## src/rtl/hazard_pkg.sv

```systemverilog
// Shared types and helpers for the load-use hazard controller.
package hazard_pkg;

  typedef enum logic [1:0] {
    RUN    = 2'd0,
    STALL  = 2'd1,
    FREEZE = 2'd2
  } state_t;

  localparam int REG_AW_DEF = 3;

  // A countdown must hold LOAD_LAT; keep at least one bit so LOAD_LAT=0 still elaborates.
  function automatic int sb_width(input int lat);
    return (lat <= 0) ? 1 : $clog2(lat + 1);
  endfunction

endpackage

```

## src/rtl/sb_entry.sv

```systemverilog
// One scoreboard slot: a down-counter loaded when a load leaves EX, busy while nonzero.
module sb_entry #(
  parameter int W = 1
) (
  input  logic         clk,
  input  logic         reset,
  input  logic         set,
  input  logic         dec,
  input  logic         hold,
  input  logic [W-1:0] set_val,
  output logic         busy
);

  logic [W-1:0] cnt_q;

  always_ff @(posedge clk) begin
    if (reset) begin
      cnt_q <= '0;
    end else if (!hold) begin
      if (set) begin
        cnt_q <= set_val;
      end else if (dec && (cnt_q != '0)) begin
        cnt_q <= cnt_q - W'(1);
      end
    end
  end

  assign busy = (cnt_q != '0);

endmodule

```

## src/rtl/hazard_scoreboard.sv

```systemverilog
// Load-use hazard controller between ID and EX: stall, flush, freeze and stall statistics.
//   state  | meaning
//   RUN    | pipeline advancing normally
//   STALL  | load-use bubble being inserted
//   FREEZE | data memory not ready, whole pipe held
module hazard_scoreboard
  import hazard_pkg::*;
#(
  parameter int REG_AW   = REG_AW_DEF,
  parameter int LOAD_LAT = 0,
  parameter bit ZERO_REG = 1'b1,
  parameter int CNT_W    = 16,
  parameter int WD_LIMIT = 15
) (
  input  logic              clk,
  input  logic              reset,
  input  logic [REG_AW-1:0] id_rs,
  input  logic              id_rs_used,
  input  logic [REG_AW-1:0] id_rt,
  input  logic              id_rt_used,
  input  logic              id_valid,
  input  logic              ex_valid,
  input  logic              ex_memread,
  input  logic [REG_AW-1:0] ex_rt,
  input  logic              mem_ready,
  input  logic              branch_taken,
  output logic              hazard,
  output logic              pc_write,
  output logic              if_id_write,
  output logic              if_id_flush,
  output logic              pipe_freeze,
  output logic [CNT_W-1:0]  stall_count,
  output logic              wd_error
);

  localparam int NUM_REGS = 2 ** REG_AW;
  localparam int SB_W     = sb_width(LOAD_LAT);
  localparam int WD_W     = $clog2(WD_LIMIT + 1) + 1;
  localparam logic [SB_W-1:0] LAT_V = SB_W'(LOAD_LAT);
  localparam logic [WD_W-1:0] WD_V  = WD_W'(WD_LIMIT);

  logic [NUM_REGS-1:0] busy;
  logic                load_ex, sb_set, rs_hit, rt_hit, load_use, stall_take;
  state_t              state_q, state_nxt;
  logic [WD_W-1:0]     consec_q, consec_nxt;

  assign load_ex = ex_valid && ex_memread;
  assign sb_set  = load_ex && !branch_taken;

  for (genvar g = 0; g < NUM_REGS; g++) begin : g_sb
    sb_entry #(.W(SB_W)) u_sb (
      .clk     (clk),
      .reset   (reset),
      .set     (sb_set && (ex_rt == REG_AW'(g))),
      .dec     (1'b1),
      .hold    (!mem_ready),
      .set_val (LAT_V),
      .busy    (busy[g])
    );
  end

  // An EX match with a nonzero source implies a nonzero ex_rt, so one zero test suffices.
  assign rs_hit = id_rs_used && id_valid && !(ZERO_REG && (id_rs == '0)) &&
                  ((load_ex && (ex_rt == id_rs)) || busy[id_rs]);
  assign rt_hit = id_rt_used && id_valid && !(ZERO_REG && (id_rt == '0)) &&
                  ((load_ex && (ex_rt == id_rt)) || busy[id_rt]);
  assign load_use   = rs_hit || rt_hit;
  assign stall_take = mem_ready && !branch_taken && load_use;

  always_comb begin
    hazard      = 1'b0;
    pc_write    = 1'b1;
    if_id_write = 1'b1;
    if_id_flush = 1'b0;
    pipe_freeze = 1'b0;
    if (!reset) begin
      if (!mem_ready) begin
        pipe_freeze = 1'b1;
        pc_write    = 1'b0;
        if_id_write = 1'b0;
      end else if (branch_taken) begin
        if_id_flush = 1'b1;
        hazard      = 1'b1;
      end else if (load_use) begin
        hazard      = 1'b1;
        pc_write    = 1'b0;
        if_id_write = 1'b0;
      end
    end
  end

  always_comb begin
    if (!mem_ready)                      state_nxt = FREEZE;
    else if (load_use && !branch_taken)  state_nxt = STALL;
    else                                 state_nxt = RUN;

    if (state_nxt == RUN)        consec_nxt = '0;
    else if (state_q == RUN)     consec_nxt = WD_W'(1);
    else if (consec_q >= WD_V)   consec_nxt = consec_q;
    else                         consec_nxt = consec_q + WD_W'(1);
  end

  always_ff @(posedge clk) begin
    if (reset) begin
      state_q     <= RUN;
      consec_q    <= '0;
      stall_count <= '0;
      wd_error    <= 1'b0;
    end else begin
      state_q  <= state_nxt;
      consec_q <= consec_nxt;
      if (stall_take && (stall_count != '1)) begin
        stall_count <= stall_count + CNT_W'(1);
      end
      if (consec_nxt >= WD_V) begin
        wd_error <= 1'b1;
      end
    end
  end

endmodule

```

## config.mk

```make
export PLATFORM = asap7
export DESIGN_NAME = hazard_scoreboard
export DESIGN_NICKNAME = d
export VERILOG_FILES = /design/src/rtl/hazard_pkg.sv /design/src/rtl/sb_entry.sv /design/src/rtl/hazard_scoreboard.sv
export SDC_FILE = /design/constraint.sdc
export NUM_CORES = 1
export LEC_CHECK = 0
export BUFFER_PORTS_ARGS = -buffer_cell BUFx2_ASAP7_75t_R
export CAP_MARGIN = 20
export CORE_ASPECT_RATIO = 0.9
export CORE_MARGIN = 1.2
export CORE_UTILIZATION = 40
export CORNER = BC
export CTS_BUF_LIST = BUFx4_ASAP7_75t_R BUFx8_ASAP7_75t_R
export DETAILED_ROUTE_END_ITERATION = 7
export GPL_ROUTABILITY_DRIVEN = 0
export MAX_ROUTING_LAYER = M5
export SYNTH_ARGS = -nofsm -noshare
export SYNTH_HDL_FRONTEND = slang
export SYNTH_SLANG_ARGS = --single-unit
```

## constraint.sdc

```tcl
# times in ps, capacitances in fF
create_clock -name clk -period 663 [get_ports clk]
set_input_delay 33.15 -clock clk [delete_from_list [all_inputs] [get_ports clk]]
set_output_delay 33.15 -clock clk [all_outputs]
set_load 0.5 [all_outputs]
```

# Word level (Yosys, flattened, before mapping)

Cells that the tools add are included.

Register bits: 32
Input port bits: 18
Output and inout bits: 22

$add $sub $neg: 10
Magnitude comparators: 4
Eq/ne operators: 10
Multiplexer cells: 38
Reductions and logical operators: 33

Operators with widths:

| kind                    | number |
|---|---|
| $mux W1                 | 32 |
| $logic_and A1 B1 Y1     | 22 |
| $add A16 B1 Y16 const B | 1 |
| $ne A16 B16 Y1 const B  | 1 |
| $mux W5                 | 3 |
| $eq A3 B3 Y1 const B    | 4 |
| $ge A5 B4 Y1 const B    | 2 |
| $logic_not A3 Y1        | 3 |
| $lt A3 B4 Y1 const B    | 2 |
| $sub A1 B1 Y1 const B   | 8 |
| $bmux W1 S3             | 2 |
| $eq A3 B2 Y1 const B    | 2 |
| $eq A3 B3 Y1            | 2 |
| $add A5 B1 Y5 const B   | 1 |
| $logic_not A2 Y1        | 2 |
| $eq A3 B1 Y1 const B    | 1 |
| $logic_not A1 Y1        | 3 |
| $logic_or A1 B1 Y1      | 3 |
| $mux W2                 | 1 |

# Logic depth before layout (Yosys ltp)

Gate-level depths: netlist (run 1).

Depth after elaboration: 11
Mapped depth: 7

# Cells and area by module

Synthesis (run 1) repeated with hierarchy kept, for this count alone.

Cell total of the unflattened synthesis: 262
Area, all modules: 31.362 µm²

Modules (own cells, without submodules):

| module            | times used | cells an instance | area an instance (µm²) | seq. area each (µm²) |
|---|---|---|---|---|
| hazard_scoreboard | 1          | 206               | 24.363                 | 6.998 |
| sb_entry          | 8          | 7                 | 0.875                  | 0.292 |

# Worst setup path before layout (run 1)

No wires, ideal clock.

Path type: reg2reg
From: reg stall_count[0]
To: reg stall_count[2]
Data arrival time: 229.1 ps
Required time: 647.8 ps
Setup slack: 418.7 ps
Stages on the path, launching flop included: 8
Path buffers: 1
Clock period less this slack: 244.3 ps
Cells stage by stage: DFFHQNx1 -> OR4x2 -> OR3x1 -> OR4x2 -> OA211x2 -> BUFx12f -> NAND3x2 -> AND3x2

Cells in the longest elaborated chain, start to end: 2
Elaborated cells on any way between the ends: 3
Those cells by class: add/sub (1); eq/ne (1); reduce/logical (1)

RTL lines:

| item                                                    | RTL line                 | RTL |
|---|---|---|
| from (decl)                                             | hazard_scoreboard.sv:32  | `output logic [CNT_W-1:0] stall_count,` |
| from (signal assigned)                                  | hazard_scoreboard.sv:113 | `stall_count <= stall_count + CNT_W'(1);` |
| branches (longest 2 deep; another with $add A16 B1 Y16) | n/a                      |  |

Several ways; the timed one is not identified.
A chain may end at the register's enable or synchronous reset.

# Worst setup path in the final report (run 1)

Same ends and word-level chain as after synthesis.

==> results by stage, run 1 <==
Die:
- The initialized floorplan defines 24 standard-cell rows.
- The core area is 47.6 um^2.
- The I/O pin count is 40.
- The area of the die is 88.6 um^2.
- The die is 9.05 um tall.
- The floorplan die width is 9.79 um.
- The initial cell density of the core is 41.3%.

Clocking:
- In this run, CTS created clock tree buffers numbering 3.
- The later pin in the worst-skew pair is clocked with a latency of 40 ps.
- The clock slew seen by the registers of the worst setup and hold paths is 18 ps.
- No sink is reached through more buffers than the 2 on the longest clock path.
- The CTS root buffer is BUFx4.
- The tree built by TritonCTS fans out to 24 sinks.
- Gates resized during post-CTS repair numbered 0.
- The number of buffers inserted for hold repair after clock tree synthesis is 0.
- The CTS tree is done.
- The CTS H-tree depth is 1.
- In this run the post-CTS setup repair buffer count came out at 0.

Timing:
- The post-route setup TNS is 0 ps.
- Setup repair after global routing left no endpoint under its margin.
- The final setup violation count is 0.
- The post-route minimum period is 254 ps.
- The worst path uses 38.4% of the clock period.
- The number of hold violations in the final report came to 0.
- At the pin with the least slew margin, the transition time is 71.7 ps.
- The number of pins exceeding their max-slew limit in the final report is 0.
- The clock arrives with 2.22 ps of skew.
- The top achievable clock speed is 3930 MHz.
- In this run the tightest slew margin relative to its limit is 77.6%.

Logic synthesis:
- The total of warnings raised by yosys is 1.
- The mean instance size in the synthesized netlist is 0.124 um^2.
- Summing the sequential cell areas from Yosys gives 35.6% of the chip area.
- The post-synthesis cell count is 159.
- The share of Yosys cell area claimed by the top area cell type is 35.6%.
- The number of unique standard cell types used by synthesis is 30.
- The post-synth design cell area is 19.7 um^2.
- The synthesized design contains 24 register bits.
- The largest total area in the synthesized netlist belongs to DFFHQNx1.
- The synthesized netlist net count is 177.
- Sorting the synthesized cells by area gives the leading types as DFFHQNx1 36%, AO21x1 6.2%, INVx1 6.0%, AND3x1 5.8%, NOR2x1 4.9%.

Placement:
- The port buffer count is 39.
- The HPWL reported at the end of detailed placement is 317 um.

Power and ir drop:
- The combinational group share of total power is 11.4%.
- The internal portion of total power is 71.1 uW.
- The net switching power figure is 21.0 uW.
- Registers are responsible for 59.5% of the overall power.
- IR analysis of the VDD net gives a maximum drop of 0.000969 V.
- For this design the ratio of total power to cell area is 3910 nW/um^2.
- The analysis attributes to cell leakage a power of 0.0141 uW.
- The portion of total power attributed to the clock network is 29.1%.
- Of the total power, the share spent switching nets is 22.8%.

Global routing:
- The largest net degree at the start of global routing is 17.
- The combined global-route utilization of all metal layers is 7.20%.
- The number of global-route vias before repair is 1,502.
- The aggregate global routing overflow is 0.
- The first global-routing pass estimated 647 um of wire.

Route:
- In the detailed route, the total length drawn on M3 is 174 um.
- The routed layout has 1,502 vias.
- The amount of wire on M4 after detailed routing is 30 um.
- In this run the remaining antenna-violating nets after routing total 0.
- For this block, wires on M2 add up to 162 um.
- The DRC violations left is 0.
- The routed length per placed instance is 1.59 um.
- The via density per instance is 6.21.
- The first routing iteration left 37 violations.
- The number of iterations in the first detailed-routing pass is 3.
- The routed wire length is 385 um.

Critical path:
- The category of the critical setup timing path is flip-flop to flip-flop.
- The critical path launch point type is a flip-flop.
- For the worst setup path, the data required time is 696 ps.
- The maximum fanout count along the critical path is 12.
- The worst endpoint data arrival time is 287 ps.
- The endpoint class of the critical path is a flip-flop.

Final layout:
- In the final design database the tool counted 214 nets.
- The layout has 280 filler cells.
- Summing all multi-input logic gate instances after layout gives 10.8 um^2.
- Cells with a size suffix above 1 make up 35.6% of the layout.
- In the final layout, flip-flops and latches occupy 7.00 um^2.
- The most common library cell in the layout ignoring fill and taps is BUFx2.
- The synthesis-to-finish area growth is 19.6%.
- In the layout the commonest cells are 39 x BUFx2, 27 x INVx1, 24 x DFFHQNx1.
- Once layout is complete, the utilization of the core stands at 49.4%.
- The total inserted antenna cells is 0.

Flow run:
- The number of max-capacitance violations reported is 0.

Worst hold path:
- The worst min-delay path category is input port to flip-flop.

Run status:
- The run finished with clean final reports.
[layer usage]
metal  GRT usage [%]  part of all wire (%)  vias to the layer above
M2              11.9                    42                      767
M6                 -                     0                        0
M4              1.62                   7.8                       22
M1                 -                     -                      617
M3              11.2                    45                       96
M5              2.28                   4.9                        0
M7                 -                     0                        -
[cell type report]
type                    count  share of cell area [%]
repair buffers             39                    12.1
flip-flops and latches     24                    29.8
inverters                  27                    5.02
clock buffers               3                    1.30
multi-input cells         101                    45.9
well taps                  48                    5.95
[cells in the mapped netlist (all sizes together)]
cell type  number
OR4             4
XNOR2           6
NAND3           2
AO22            1
AND2            2
AND5            5
OR5             1
OA21            5
AOI221          1
OAI22           1
AO21           14
AND4            6
NAND2           8
NOR3            1
OR2             4
OR3             3
DFFHQN         24
BUF             7
AO221           1
AOI21           4
INV            27
OA211           5
AOI211          2
AND3           14
NOR2           11
[logic make-up after synthesis]
family,count (synthesis),share of synthesized area (%)
flip-flops,24,35.6
AO/OA/AOI/OAI,34,19.1
AND/OR/NAND/NOR,61,30.8
XOR/XNOR,6,4.89
buffers and inverters,34,9.56
[flip-flops by register name, indices dropped and copies added (netlist names)]
register	flops
stall_count	16
wd_error	1
consec_q	5
state_q	2
[final timing paths]
path,slack (ps),endpoint,start,cells past startpoint
max,409,stall_count[2],stall_count[0],6
min,11,wd_error,reset,2
min reg2reg,36,wd_error,wd_error,1
max reg2reg,409,stall_count[2],stall_count[0],6
[per-stage QoR]
stage | instances | hold WS (ps) | cell area, um^2 | total power, uW | setup slack (ps)
3_5_place_dp | 239 | 35.8 | 23.2 | 67.4 | 406
3_3_place_gp | 239 | 35.2 | 23.2 | 67.3 | 410
4_1_cts | 242 | 10.3 | 23.5 | 93.2 | 410
5_1_grt | 242 | 9.99 | 23.5 | 94.8 | 403
6_report | 242 | 10.9 | 23.5 | 92.1 | 409
2_1_floorplan | 159 | 34.4 | 19.7 | 63.9 | 419
[worst max-delay path, cell delays in order, from the launching register on]
cell	delay, ps
DFFHQNx1	48
OR4x2	37
OR3x1	29
OR4x2	39
OA211x2	45
NAND3x2	23
AND3x2	23
[power groups by stage]
stage / registers, uW / logic (uW) / clock network [uW]
finish: 54.8 / 10.5 / 26.8
global route: 54.7 / 11.1 / 28.9
CTS: 54.8 / 10.5 / 27.9
detailed placement: 56.9 / 10.5 / 0
global placement: 56.9 / 10.4 / 0
floorplan: 56.9 / 7.01 / 0
Power figures use the tool's default switching activity.
==> run 2, diff against run 1 <==
--- a/config.mk
+++ b/config.mk
@@ -15,6 +15,7 @@
 export DETAILED_ROUTE_END_ITERATION = 7
 export GPL_ROUTABILITY_DRIVEN = 0
 export MAX_ROUTING_LAYER = M5
+export PLACE_DENSITY = 0.67
 export SYNTH_ARGS = -nofsm -noshare
 export SYNTH_HDL_FRONTEND = slang
 export SYNTH_SLANG_ARGS = --single-unit
==> constraint.sdc (replaced) <==
# times in ps, capacitances in fF
create_clock -name clk -period 205 [get_ports clk]
set_input_delay 10.25 -clock clk [delete_from_list [all_inputs] [get_ports clk]]
set_output_delay 10.25 -clock clk [all_outputs]
set_load 0.5 [all_outputs]
==> run 2 against run 1 <==
The flow now finishes with violations (negative setup slack). Clock skew is 0.97 ps higher. Non-clock buffer count is 23 higher. Combinational power grew to 3.5 times the previous value. Die area is the same. Largest cell class unchanged. Clock-buffer cell count rose by 1.
==> results by stage, run 2 (synthesized netlist as in run 1, its figures left out) <==
Run status:
- The flow ran to the end, but the final reports show violations.
- The final reports fail on negative setup slack.

Clocking:
- The source-to-sink clock delay at the later pin of the worst-skew pair came to 41 ps (about the same).
- The number of buffers created by CTS came to 3 (unchanged).
- The CTS tree is done.
- The CTS root buffer is BUFx4.
- The maximum buffer depth of the clock tree came to 2 (unchanged).
- The CTS H-tree depth came to 1 (unchanged).
- The clock slew seen by the registers of the worst setup and hold paths is 21 ps (+3 ps).
- The clock sink count is 24 (unchanged).

Route:
- The total via count in the routed design is 1,595 (+6.2%).
- The remaining antenna violation count after routing was 0 (unchanged).
- The routed length per placed instance was 1.62 um (+1.9%).
- The routed wire length was 433 um (+12%).
- The via density per instance is 5.97 (-3.8%).
- The violation count after the first detailed-route iteration was 19 (-49%).
- The DRC violations left came to 0 (unchanged).
- The number of iterations in the first detailed-routing pass was 4 (+1).

Final layout:
- The fraction of layout cells with a size suffix above 1 is 43.4% (+7.8 points).
- Leaving out fill and tap cells, the most frequent cell in the layout is BUFx2.
- The number of standard cells in the layout, taps in and fillers out is 267 (+10%).
- In the final layout, the registers with the most flip-flops are stall_count x16, consec_q x5, state_q x2.
- From synthesis to final layout, the design area changed by 32.7%.
- The flip-flop count of the largest register after layout was 16 (unchanged).
- The library cells used most frequently in the layout, excluding fill and tap cells, are 44 x BUFx2, 27 x INVx1, 24 x DFFHQNx1.
- The total inserted antenna cells came to 0 (unchanged).
- The register with the most flip-flops in the final layout is stall_count.
- The final net count was 238 (+11%).

Timing:
- The final critical-path setup slack is -13.2 ps (-422 ps).
- The portion of the clock cycle consumed by the worst path in the final layout is 106% (+68 points).
- The top achievable clock speed is 4580 MHz (+17%).
- The worst clock skew is 3.19 ps (+0.968 ps).
- The transition time at the pin with the least slew margin came to 73.3 ps (+1.65 ps).
- The number of hold violations in the final report is 0 (unchanged).
- Setup repair after global routing could not meet its margin everywhere.
- The number of pins exceeding their max-slew limit in the final report is 0 (unchanged).
- The max-slew headroom at the worst pin was 77.1% (-0.52 points).
- The post-route setup TNS is -84.2 ps (-84.2 ps).
- The post-route minimum period is 218 ps (-36.1 ps).
- The final setup violation count is 13 (+13).

Critical path:
- The worst endpoint data arrival time is 254 ps (-33 ps).
- The endpoint class of the critical path is a flip-flop.
- The maximum fanout count along the critical path is 6 (-6).
- The critical path launch point type is a flip-flop.
- The worst setup path is of the flip-flop to flip-flop kind.
- The data required time at the worst endpoint was 241 ps (-455 ps).

Global routing:
- The combined global-route utilization of all metal layers is 7.96% (+0.76 points).
- The largest net degree at the start of global routing is 18 (+1).
- The first-pass GRT wire length is 715 um (+11%).
- The number of global-route vias before repair is 1,638 (+9.1%).
- The aggregate global routing overflow is 0 (unchanged).

Flow run:
- The number of max-capacitance violations reported was 0 (unchanged).

Die:
- The I/O pin count is 40 (unchanged).
- The floorplan die width came to 9.79 um (unchanged).
- The initial cell density of the core was 41.3% (unchanged).
- The vertical extent of the die is 9.05 um (unchanged).
- The core area is 47.6 um^2 (unchanged).
- The count of standard-cell rows is 24 (unchanged).
- The area of the die is 88.6 um^2 (unchanged).

Placement:
- The port buffer count is 39 (unchanged).
- The HPWL reported at the end of detailed placement came to 336 um (+6.0%).
- The count of placed standard cells including taps is 253 (+5.9%).

Power and ir drop:
- The power density relative to cell area was 12,500 nW/um^2 (+220%).
- The largest vdd supply drop is 0.00329 V (+240%).
- The leakage power total is 0.0178 uW (+26%).

Worst hold path:
- The worst min-delay path category is input port to flip-flop.
==> run 2: path summary, 6_finish.rpt <==
| check | cells past startpoint | start | slack (ps) | end |
|---|---|---|---|---|
| max | 6 | stall_count[12] | -13 | stall_count[0] |
| min | 4 | reset | 5 | stall_count[3] |
| min reg2reg | 1 | wd_error | 36 | wd_error |
| max reg2reg | 6 | stall_count[12] | -13 | stall_count[0] |
==> run 2: repair_timing <==
action / 4_1_cts / 5_1_grt
gates cloned: 1 / 0
hold endpoints to repair: 6 / 0
setup buffers: 2 / 2
resized for setup: 1 / 4
endpoints found under the setup margin: 13 / 13
pin swaps: 6 / 10
hold buffers: 5 / 0
==> run 2: cell type report <==
type / instances / area [um^2]
clock buffers: 4 / 0.481
multi-input cells: 102 / 11.1
repair buffers: 62 / 4.96
flip-flops and latches: 24 / 7.00
fillers: 245 / 21.5
well taps: 48 / 1.40
inverters: 27 / 1.18
==> run 2: worst max-delay path, cell delays in order (launching register included) <==
cell and delay, ps:
DFFHQNx1 40, OR4x1 27, OR5x1 32, OR4x2 36
OA211x2 39, XNOR2x2 24, AND2x2 14
==> run 2: where the power goes <==
group | switching (uW) | total, uW | internal, uW
clock | 56.1 | 113 | 57.3
sequential | 0.798 | 177 | 176
combinational | 17.1 | 36.7 | 19.5
==> run 2: stage by stage <==
| stage | cell area, um^2 | power (uW) | setup WS (ps) | hold WS [ps] | utilization, % |
|---|---|---|---|---|---|
| 2_1_floorplan | 19.7 | 207 | -38.1 | 17.0 | - |
| 3_3_place_gp | 24.5 | 218 | -29.0 | 32.2 | 51.5 |
| 3_5_place_dp | 24.5 | 219 | -30.0 | 32.8 | 51.5 |
| 4_1_cts | 25.8 | 327 | -11.9 | 5.23 | 54.2 |
| 5_1_grt | 26.1 | 334 | -17.8 | 5.87 | 54.8 |
| 6_report | 26.1 | 327 | -13.2 | 4.63 | 54.8 |
==> run 2: routing by layer <==
layer	share of wire, %	track usage (%)	wire length [um]
M3	50	14.0	216
M2	40	12.2	173
M7	0	-	0
M6	0	-	0
M4	6.2	1.39	27
M5	3.7	1.73	16
==> run 3, diff against run 2 <==
--- a/config.mk
+++ b/config.mk
@@ -15,7 +15,6 @@
 export DETAILED_ROUTE_END_ITERATION = 7
 export GPL_ROUTABILITY_DRIVEN = 0
 export MAX_ROUTING_LAYER = M5
-export PLACE_DENSITY = 0.67
 export SYNTH_ARGS = -nofsm -noshare
 export SYNTH_HDL_FRONTEND = slang
 export SYNTH_SLANG_ARGS = --single-unit
==> constraint.sdc (replaced) <==
# times in ps, capacitances in fF
create_clock -name clk -period 280 [get_ports clk]
set_input_delay 14 -clock clk [delete_from_list [all_inputs] [get_ports clk]]
set_output_delay 14 -clock clk [all_outputs]
set_load 0.5 [all_outputs]
==> run 3 against run 2 <==
Via count shrank 5.6%. Highest routed layer unchanged. Sequential share of layout area up 2.7 points. Flip-flop and latch count is the same. Setup slack improved by 37 ps. Clock skew fell by 1.4 ps. Clock power decreased by 43%. Total power shrank 33%. The flow now finishes without violations. Utilization down 5.0 points.
==> results by stage, run 3 (synthesized netlist as in run 1, its figures left out) <==
Route:
- The DRC violations left is 0 (unchanged).
- The wire length on M2 is 172 um (-0.58%).
- The number of iterations in the first detailed-routing pass is 2 (-2).
- The total via count in the routed design is 1,505 (-5.6%).
- The routed wire length is 385 um (-11%).
- The violation count after the first detailed-route iteration came to 9 (-10).
- The amount of wire on M4 after detailed routing was 19 um (-30%).
- The via density per instance is 6.14 (+2.8%).
- The routed length per placed instance came to 1.57 um (-3.1%).
- The wire length on M3 is 175 um (-19%).
- The remaining antenna violation count after routing is 0 (unchanged).

Die:
- The vertical extent of the die came to 9.05 um (unchanged).
- The count of standard-cell rows came to 24 (unchanged).
- The initial cell density of the core is 41.3% (unchanged).
- The I/O pin count came to 40 (unchanged).
- The core area was 47.6 um^2 (unchanged).
- The floorplan die width was 9.79 um (unchanged).
- The area of the die is 88.6 um^2 (unchanged).

Clocking:
- The source-to-sink clock delay at the later pin of the worst-skew pair is 40 ps (about the same).
- The maximum buffer depth of the clock tree was 2 (unchanged).
- The CTS tree is done.
- The post-CTS resize count was 0 (-1).
- The clock slew seen by the registers of the worst setup and hold paths is 19 ps (-2 ps).
- The root buffer cell chosen for the clock tree is BUFx4.
- The CTS H-tree depth is 1 (unchanged).
- The clock sink count is 24 (unchanged).
- The number of buffers created by CTS came to 3 (unchanged).

Timing:
- The post-route minimum period is 256 ps (+38.3 ps).
- The transition time at the pin with the least slew margin came to 72.7 ps (-0.640 ps).
- The number of pins exceeding their max-slew limit in the final report is 0 (unchanged).
- The post-route setup TNS is 0 ps (+84.2 ps).
- The number of hold violations in the final report is 0 (unchanged).
- The max-slew headroom at the worst pin was 77.3% (+0.20 points).
- Setup repair after global routing left no endpoint under its margin.
- The final critical-path setup slack is 23.5 ps (+36.7 ps).
- The final setup violation count is 0 (-13).
- The portion of the clock cycle consumed by the worst path in the final layout is 91.6% (-15 points).
- The worst clock skew is 1.84 ps (-1.35 ps).
- The top achievable clock speed came to 3900 MHz (-15%).

Global routing:
- The first-pass GRT wire length is 636 um (-11%).
- The number of global-route vias before repair is 1,497 (-8.6%).
- The largest net degree at the start of global routing was 17 (-1).
- The combined global-route utilization of all metal layers is 7.02% (-0.94 points).
- The aggregate global routing overflow was 0 (unchanged).

Final layout:
- The register with the highest flop count is stall_count.
- The area of all placed cells without fillers is 23.7 um^2 (-9.1%).
- Leaving out fill and tap cells, the most frequent cell in the layout is BUFx2.
- From synthesis to final layout, the design area changed by 20.7%.
- The core occupancy in the finished layout is 49.9% (-5.0 points).
- In the layout the commonest cells are 42 x BUFx2, 27 x INVx1, 24 x DFFHQNx1.
- In the final layout, the registers with the most flip-flops are stall_count x16, consec_q x5, state_q x2.
- The total inserted antenna cells is 0 (unchanged).
- The fraction of layout cells with a size suffix above 1 is 36.5% (-6.8 points).
- The final net count is 217 (-8.8%).
- The flip-flop count of the largest register after layout was 16 (unchanged).

Critical path:
- The setup path with the least slack is of type flip-flop to flip-flop.
- The maximum fanout count along the critical path was 12 (+6).
- The number of buffers and inverters on the critical path was 0 (unchanged).
- The largest stage delay on the critical path is 49 ps (+8 ps).
- The logic depth of the worst setup path including buffers is 6 (unchanged).
- On the critical path, the stage with the largest delay is an instance of DFFHQNx1.
- The cell family with the largest share of critical-path delay is simple AND/OR/NAND/NOR gates.
- The dominant cell type by count on the critical path is OR4x2.
- The worst endpoint data arrival time came to 289 ps (+35 ps).
- The signal on the critical path passes through OR4x2 > OR3x1 > OR4x2 > OA211x2 > NAND3x2 > AND3x2.
- The depth of the worst register-to-register path came to 6 (unchanged).
- The data required time at the worst endpoint is 313 ps (+72 ps).
- The worst setup path is launched from a flip-flop.
- The worst setup path is captured at a flip-flop.

Flow run:
- The number of max-capacitance violations reported is 0 (unchanged).

Power and ir drop:
- The power consumption came to 220 uW (-33%).
- The leakage power total is 0.0143 uW (-20%).
- The power density relative to cell area was 9250 nW/um^2 (-26%).
- The largest vdd supply drop is 0.00240 V (-27%).

Worst hold path:
- The number of stages on the worst hold path was 3 (-1).
- The worst min-delay path category is input port to flip-flop.

Run status:
- The run finished with clean final reports.

Placement:
- The post-placement setup slack is 22.7 ps (+52.6 ps).
- The HPWL reported at the end of detailed placement came to 320 um (-4.8%).
- The total cell area at the placement stage is 23.2 um^2 (-5.2%).
- The port buffer count is 39 (unchanged).
## run 3: worst paths after layout
path	from	endpoint	slack, ps
hold / removal	reset	wd_error	2
setup / recovery	stall_count[0]	stall_count[2]	24
hold reg to reg	wd_error	wd_error	36
setup reg to reg	stall_count[0]	stall_count[2]	24
## run 3: metal layers
metal / track usage, % / up-vias / part of all wire [%]
M3: 11.0 / 74 / 45
M1: - / 623 / -
M7: - / - / 0
M2: 11.9 / 787 / 45
M6: - / 0 / 0
M4: 1.26 / 21 / 4.9
M5: 2.03 / 0 / 4.9
## run 3: final cells by class
class / count / area (um^2)
Fill cell: 273 / 23.9
Multi-Input combinational cell: 101 / 10.8
Sequential cell: 24 / 7.00
Timing Repair Buffer: 42 / 3.06
Tap cell: 48 / 1.40
Inverter: 27 / 1.18
Clock buffer: 3 / 0.306
## run 3: power breakdown
part           total (uW)  leakage (uW)  switching, uW  internal (uW)
logic                25.7        0.0101           11.9           13.8
registers             130       0.00395          0.622            129
clock network        64.3      0.000228           38.2           26.0
total                 220        0.0143           50.8            169
## run 3: worst register-to-register path: cells and delay by family, from the launching register on
| kind | cells | stage delay (ps) |
|---|---|---|
| AND/OR/NAND/NOR | 5 | 155 |
| AO/OA/AOI/OAI | 1 | 46 |
| flip-flops | 1 | 49 |
## run 3: what timing repair did
action | in CTS | in global routing
setup buffers | 0 | 0
hold buffers | 3 | 0
endpoints found under the hold margin | 6 | 0
## run 3: stage by stage
step	hold WS, ps	instances
2_1_floorplan	20.8	159
3_3_place_gp	35.2	239
3_5_place_dp	35.3	239
4_1_cts	3.36	245
5_1_grt	4.23	245
6_report	2.32	245
